===== config.mk =====
export PLATFORM = ihp-sg13g2
export DESIGN_NAME = bit_serial_subtractor
export DESIGN_NICKNAME = d
export VERILOG_FILES = /design/src/rtl/bss_pkg.sv /design/src/rtl/full_subtractor.sv /design/src/rtl/bit_serial_subtractor.sv
export SDC_FILE = /design/constraint.sdc
export NUM_CORES = 1
export LEC_CHECK = 0
export BUFFER_PORTS_ARGS = -buffer_cell sg13g2_buf_2
export CORE_MARGIN = 18
export CORE_UTILIZATION = 60
export CTS_BUF_LIST = sg13g2_buf_8
export DETAILED_ROUTE_END_ITERATION = 10
export HOLD_SLACK_MARGIN = 0.02
export MAX_ROUTING_LAYER = Metal4
export PLACE_DENSITY = 0.95
export RECOVER_POWER = 100
export SYNTH_ARGS = -nofsm -noshare
export SYNTH_HDL_FRONTEND = slang
export SYNTH_HIERARCHICAL = 1
export SYNTH_SLANG_ARGS = --single-unit

===== constraint.sdc =====
create_clock -name clk -period 1.5 [get_ports clk]
set_input_delay 0.15 -clock clk [delete_from_list [all_inputs] [get_ports clk]]
set_output_delay 0.15 -clock clk [all_outputs]
set_load 0.02 [all_outputs]

===== src/rtl/bss_pkg.sv =====
// ============================================================================
// Module : bss_pkg
// Brief  : Shared types and constants for the bit-serial subtractor.
// Rev    : 1.0  initial release
// ============================================================================
`default_nettype none

package bss_pkg;

    localparam int BSS_WIDTH_DEFAULT = 8;

    typedef enum logic [1:0] {
        IDLE  = 2'd0,
        SHIFT = 2'd1,
        DONE  = 2'd2
    } bss_state_t;

endpackage

`default_nettype wire


===== src/rtl/full_subtractor.sv =====
// ============================================================================
// Module : full_subtractor
// Brief  : One-bit combinational full-subtractor cell (x - y - bin).
// Rev    : 1.0  initial release
// ============================================================================
`default_nettype none

module full_subtractor (
    input  logic i_x,
    input  logic i_y,
    input  logic i_bin,
    output logic o_d,
    output logic o_bout
);

    assign o_d    = i_x ^ i_y ^ i_bin;
    assign o_bout = (~i_x & i_y) | (~(i_x ^ i_y) & i_bin);

endmodule

`default_nettype wire


===== src/rtl/bit_serial_subtractor.sv =====
// ============================================================================
// Module : bit_serial_subtractor
// Brief  : LSB-first serial a - b, one bit per clock through a single cell.
//          Optional signed-overflow output enabled by macro BSS_OVF_EN.
// Rev    : 1.0  initial release
// ============================================================================
`default_nettype none

module bit_serial_subtractor
    import bss_pkg::*;
#(
    parameter int WIDTH = BSS_WIDTH_DEFAULT
) (
    input  logic             clk,
    input  logic             rst_n,
    input  logic             i_start,
    input  logic [WIDTH-1:0] i_a,
    input  logic [WIDTH-1:0] i_b,
    output logic             o_busy,
    output logic             o_done,
    output logic [WIDTH-1:0] o_diff,
`ifdef BSS_OVF_EN
    output logic             o_ovf,
`endif
    output logic             o_borrow
);

    localparam int              CW     = $clog2(WIDTH);
    localparam logic [CW-1:0]   C_LAST = CW'(WIDTH - 1);

    bss_state_t       r_state;
    logic [WIDTH-1:0] r_a_sr;
    logic [WIDTH-1:0] r_b_sr;
    logic [WIDTH-1:0] r_res;
    logic [CW-1:0]    r_cnt;
    logic             r_bff;
    logic             r_borrow;
`ifdef BSS_OVF_EN
    logic             r_a_msb;
    logic             r_b_msb;
    logic             r_ovf;
`endif

    logic w_d;
    logic w_bout;

    full_subtractor u_cell (
        .i_x    (r_a_sr[0]),
        .i_y    (r_b_sr[0]),
        .i_bin  (r_bff),
        .o_d    (w_d),
        .o_bout (w_bout)
    );

    // Result register is shifted in place, so diff stays stable until the
    // first shift of the next operation.
    always_ff @(posedge clk or negedge rst_n) begin
        if (!rst_n) begin
            r_state  <= IDLE;
            r_a_sr   <= '0;
            r_b_sr   <= '0;
            r_res    <= '0;
            r_cnt    <= '0;
            r_bff    <= 1'b0;
            r_borrow <= 1'b0;
`ifdef BSS_OVF_EN
            r_a_msb  <= 1'b0;
            r_b_msb  <= 1'b0;
            r_ovf    <= 1'b0;
`endif
        end else begin
            case (r_state)
                IDLE, DONE: begin
                    if (i_start) begin
                        r_a_sr  <= i_a;
                        r_b_sr  <= i_b;
                        r_cnt   <= '0;
                        r_bff   <= 1'b0;
`ifdef BSS_OVF_EN
                        r_a_msb <= i_a[WIDTH-1];
                        r_b_msb <= i_b[WIDTH-1];
`endif
                        r_state <= SHIFT;
                    end else begin
                        r_state <= IDLE;
                    end
                end
                SHIFT: begin
                    r_res  <= {w_d, r_res[WIDTH-1:1]};
                    r_a_sr <= {1'b0, r_a_sr[WIDTH-1:1]};
                    r_b_sr <= {1'b0, r_b_sr[WIDTH-1:1]};
                    r_bff  <= w_bout;
                    if (r_cnt == C_LAST) begin
                        r_cnt    <= '0;
                        r_borrow <= w_bout;
`ifdef BSS_OVF_EN
                        // w_d is the MSB of the difference on this last bit.
                        r_ovf    <= (r_a_msb ^ r_b_msb) & (w_d ^ r_a_msb);
`endif
                        r_state  <= DONE;
                    end else begin
                        r_cnt <= r_cnt + 1'b1;
                    end
                end
                default: r_state <= IDLE;
            endcase
        end
    end

    assign o_busy   = (r_state == SHIFT);
    assign o_done   = (r_state == DONE);
    assign o_diff   = r_res;
    assign o_borrow = r_borrow;
`ifdef BSS_OVF_EN
    assign o_ovf    = r_ovf;
`endif

endmodule

`default_nettype wire


==> out/metrics.yaml <==
grt_use_metal4: 0.00236
wl_per_cell_um: 26.5
antenna_found_initial: 0
layout.nets: 170
max_stage_delay_ns: 0.22
path_buf_inv: 2
grt_use_total: 0.0835
status: "complete, no violations"
fin_setup_tns_ns: 0
coreArea_um2: 4160
viasPerCell: 5.87
cts_resized: 0
maxCapViolations: 0
yosysSeqAreaShare: 0.594
num_io_pins: 30
cts.sinks: 31
regArea_um2: 1520
post-route-drc-count: 0
hold_class: "in2reg"
fin_crit_sh: 0.690
ir_drop_uv: 9830
fin_worst_skew_ns: 0.00330
drt_first_pass_iters: 4
leakagePower_nw: 94.4
synth_nets: 123
end_kind: "primary output"
slew_headroom: 0.909
final_common_cell: "mux2_1"
cts_setup_buffers: 0
initial_utilization: 0.614
port_buffers: 29
required_ns: 1.35
rsz0062_at_grt: "no"
path_max_fanout: 7
vias: 881
clock_path_buffers: 2
critical_path_class: "reg2out"
multi_input_area_um2: 945
ctsRootBufferMaster: "buf_8"
std_cell_rows: 17
placed_cells: 140
syn_to_final_growth_pct: 18.5
tritoncts: "built"
yosys.cell_types.count: 18
p_per_area_nw_per_um2: 1140
clock_latency_ns: 0.17
ant_nets: 0
die_h_um: 101
ys_seq_elements: 31
clkTransAtPathRegs_ns: 0.02
dieWidth_um: 101
fin_hold_ws_ns: 0.169
startpoint_type: "flop"
fillCellCount: 176
finalSetupViolations: 0
worst_pin_slew_ns: 0.227
metal2_usage: 0.158
grt_pass1_wl_um: 6410
cp_data_arrival_time_ns: 0.88
drv_fanout: 0
antenna_cells: 0
die_area_um2: 10300
drtIter0Drc: 83
power_mw: 3.45
place_congestion: 0.609
finalHoldViolCount: 0
fmax_mhz: 967
grt_max_degree: 9
drv_slew: 0
syn_inst: 104
grt_pass1_vias: 973
final_area_um2: 3030
mostFrequentLayoutCells: "39 x mux2_1, 31 x dfrbpq_1, 24 x buf_1, 17 x buf_2, 9 x buf_8"
holdBufCountCts: 0
avgSynthCellArea_um2: 24.6
wl_um: 3970
drive_gt1_frac: 0.173
finalCriticalPeriod_ns: 1.03
critPathTopFamily: "buffers and inverters"
crit_slowest_cell: "dfrbpq_1"
yosys_warnings: 4
place_hpwl_um: 3040
htree_levels: 3
netlist_area_um2: 2560
cts_buffers: 9
overflow: 0
nWellTaps: 0
place_area_um2: 2850
path_cells: "nand2b_1, inv_1, buf_1"
grt.metal3_usage: 0.0881
busiest_layer: "Metal2"
finalNonFillerCells: 150
[registers in the layout (all words and copies together), names as in the netlist]
register	cells
o_diff	8
r_a_sr	8
r_b_sr	8
r_cnt	3
r_state	2
o_borrow	1
r_bff	1
[synthesized netlist by cell type (all sizes together)]
cell    number  area, um^2
mux2        39         708
dfrbpq      31        1520
buf          5        61.7
nand3        5        45.4
o21ai        5        45.4
inv          4        23.6
a21o         2        25.4
a21oi        2        18.1
nand2        2        14.5
nand2b       2        23.6
nor2         2        18.1
nor2b        2        18.1
xnor2        2        29.0
nor3         1        9.07
[per-layer routing]
metal   up-vias  routed length [um]
Metal1      480                   -
Metal2      395                2240
Metal3        6                1670
Metal4        0                  70
Metal5        -                   0
[report_power, final]
part / total (mW) / switching [mW] / internal, mW
logic: 0.985 / 0.415 / 0.570
clock network: 0.666 / 0.225 / 0.441
registers: 1.80 / 0.157 / 1.64
total: 3.45 / 0.797 / 2.65
[cell type report]
type | instances | share of cell area
Sequential cell | 31 | 0.501
Multi-Input combinational cell | 64 | 0.312
Clock buffer | 9 | 0.0700
Clock inverter | 1 | 0.00180
Timing Repair Buffer | 41 | 0.108
Inverter | 4 | 0.00718
[final timing paths]
path                       slack, ns         to  cells past startpoint       start
max                             0.47     o_busy                      3  r_state[0]
max in group asynchronous       0.97  r_b_sr[6]                      2       rst_n
min reg2reg                     0.30  r_b_sr[7]                      2   r_b_sr[7]
min                             0.17  r_b_sr[7]                      3      i_b[7]
max reg2reg                     0.47  r_a_sr[1]                      4  r_state[0]
min in group asynchronous       0.24  r_a_sr[5]                      1       rst_n
[worst register-to-register path, stage delays in order, from the launching register on]
cell and delay [ns]:
dfrbpq_1 0.22, nand2b_1 0.13, buf_1 0.23, mux2_1 0.22, mux2_1 0.11
[cells by family after synthesis]
group           share of synthesized area
mux                                 0.277
simple gates                       0.0504
buf+inv                            0.0333
xor+xnor                           0.0113
compound gates                     0.0348
flops                               0.594
[metrics by stage]
step | util | setup WS, ns
6_report | 0.728 | 0.466
5_1_grt | 0.728 | 0.375
4_1_cts | 0.736 | 0.456
3_5_place_dp | 0.684 | 0.486
3_3_place_gp | 0.684 | 0.561
2_1_floorplan | - | 0.705
Note: power is estimated with default switching activity, not from simulation.
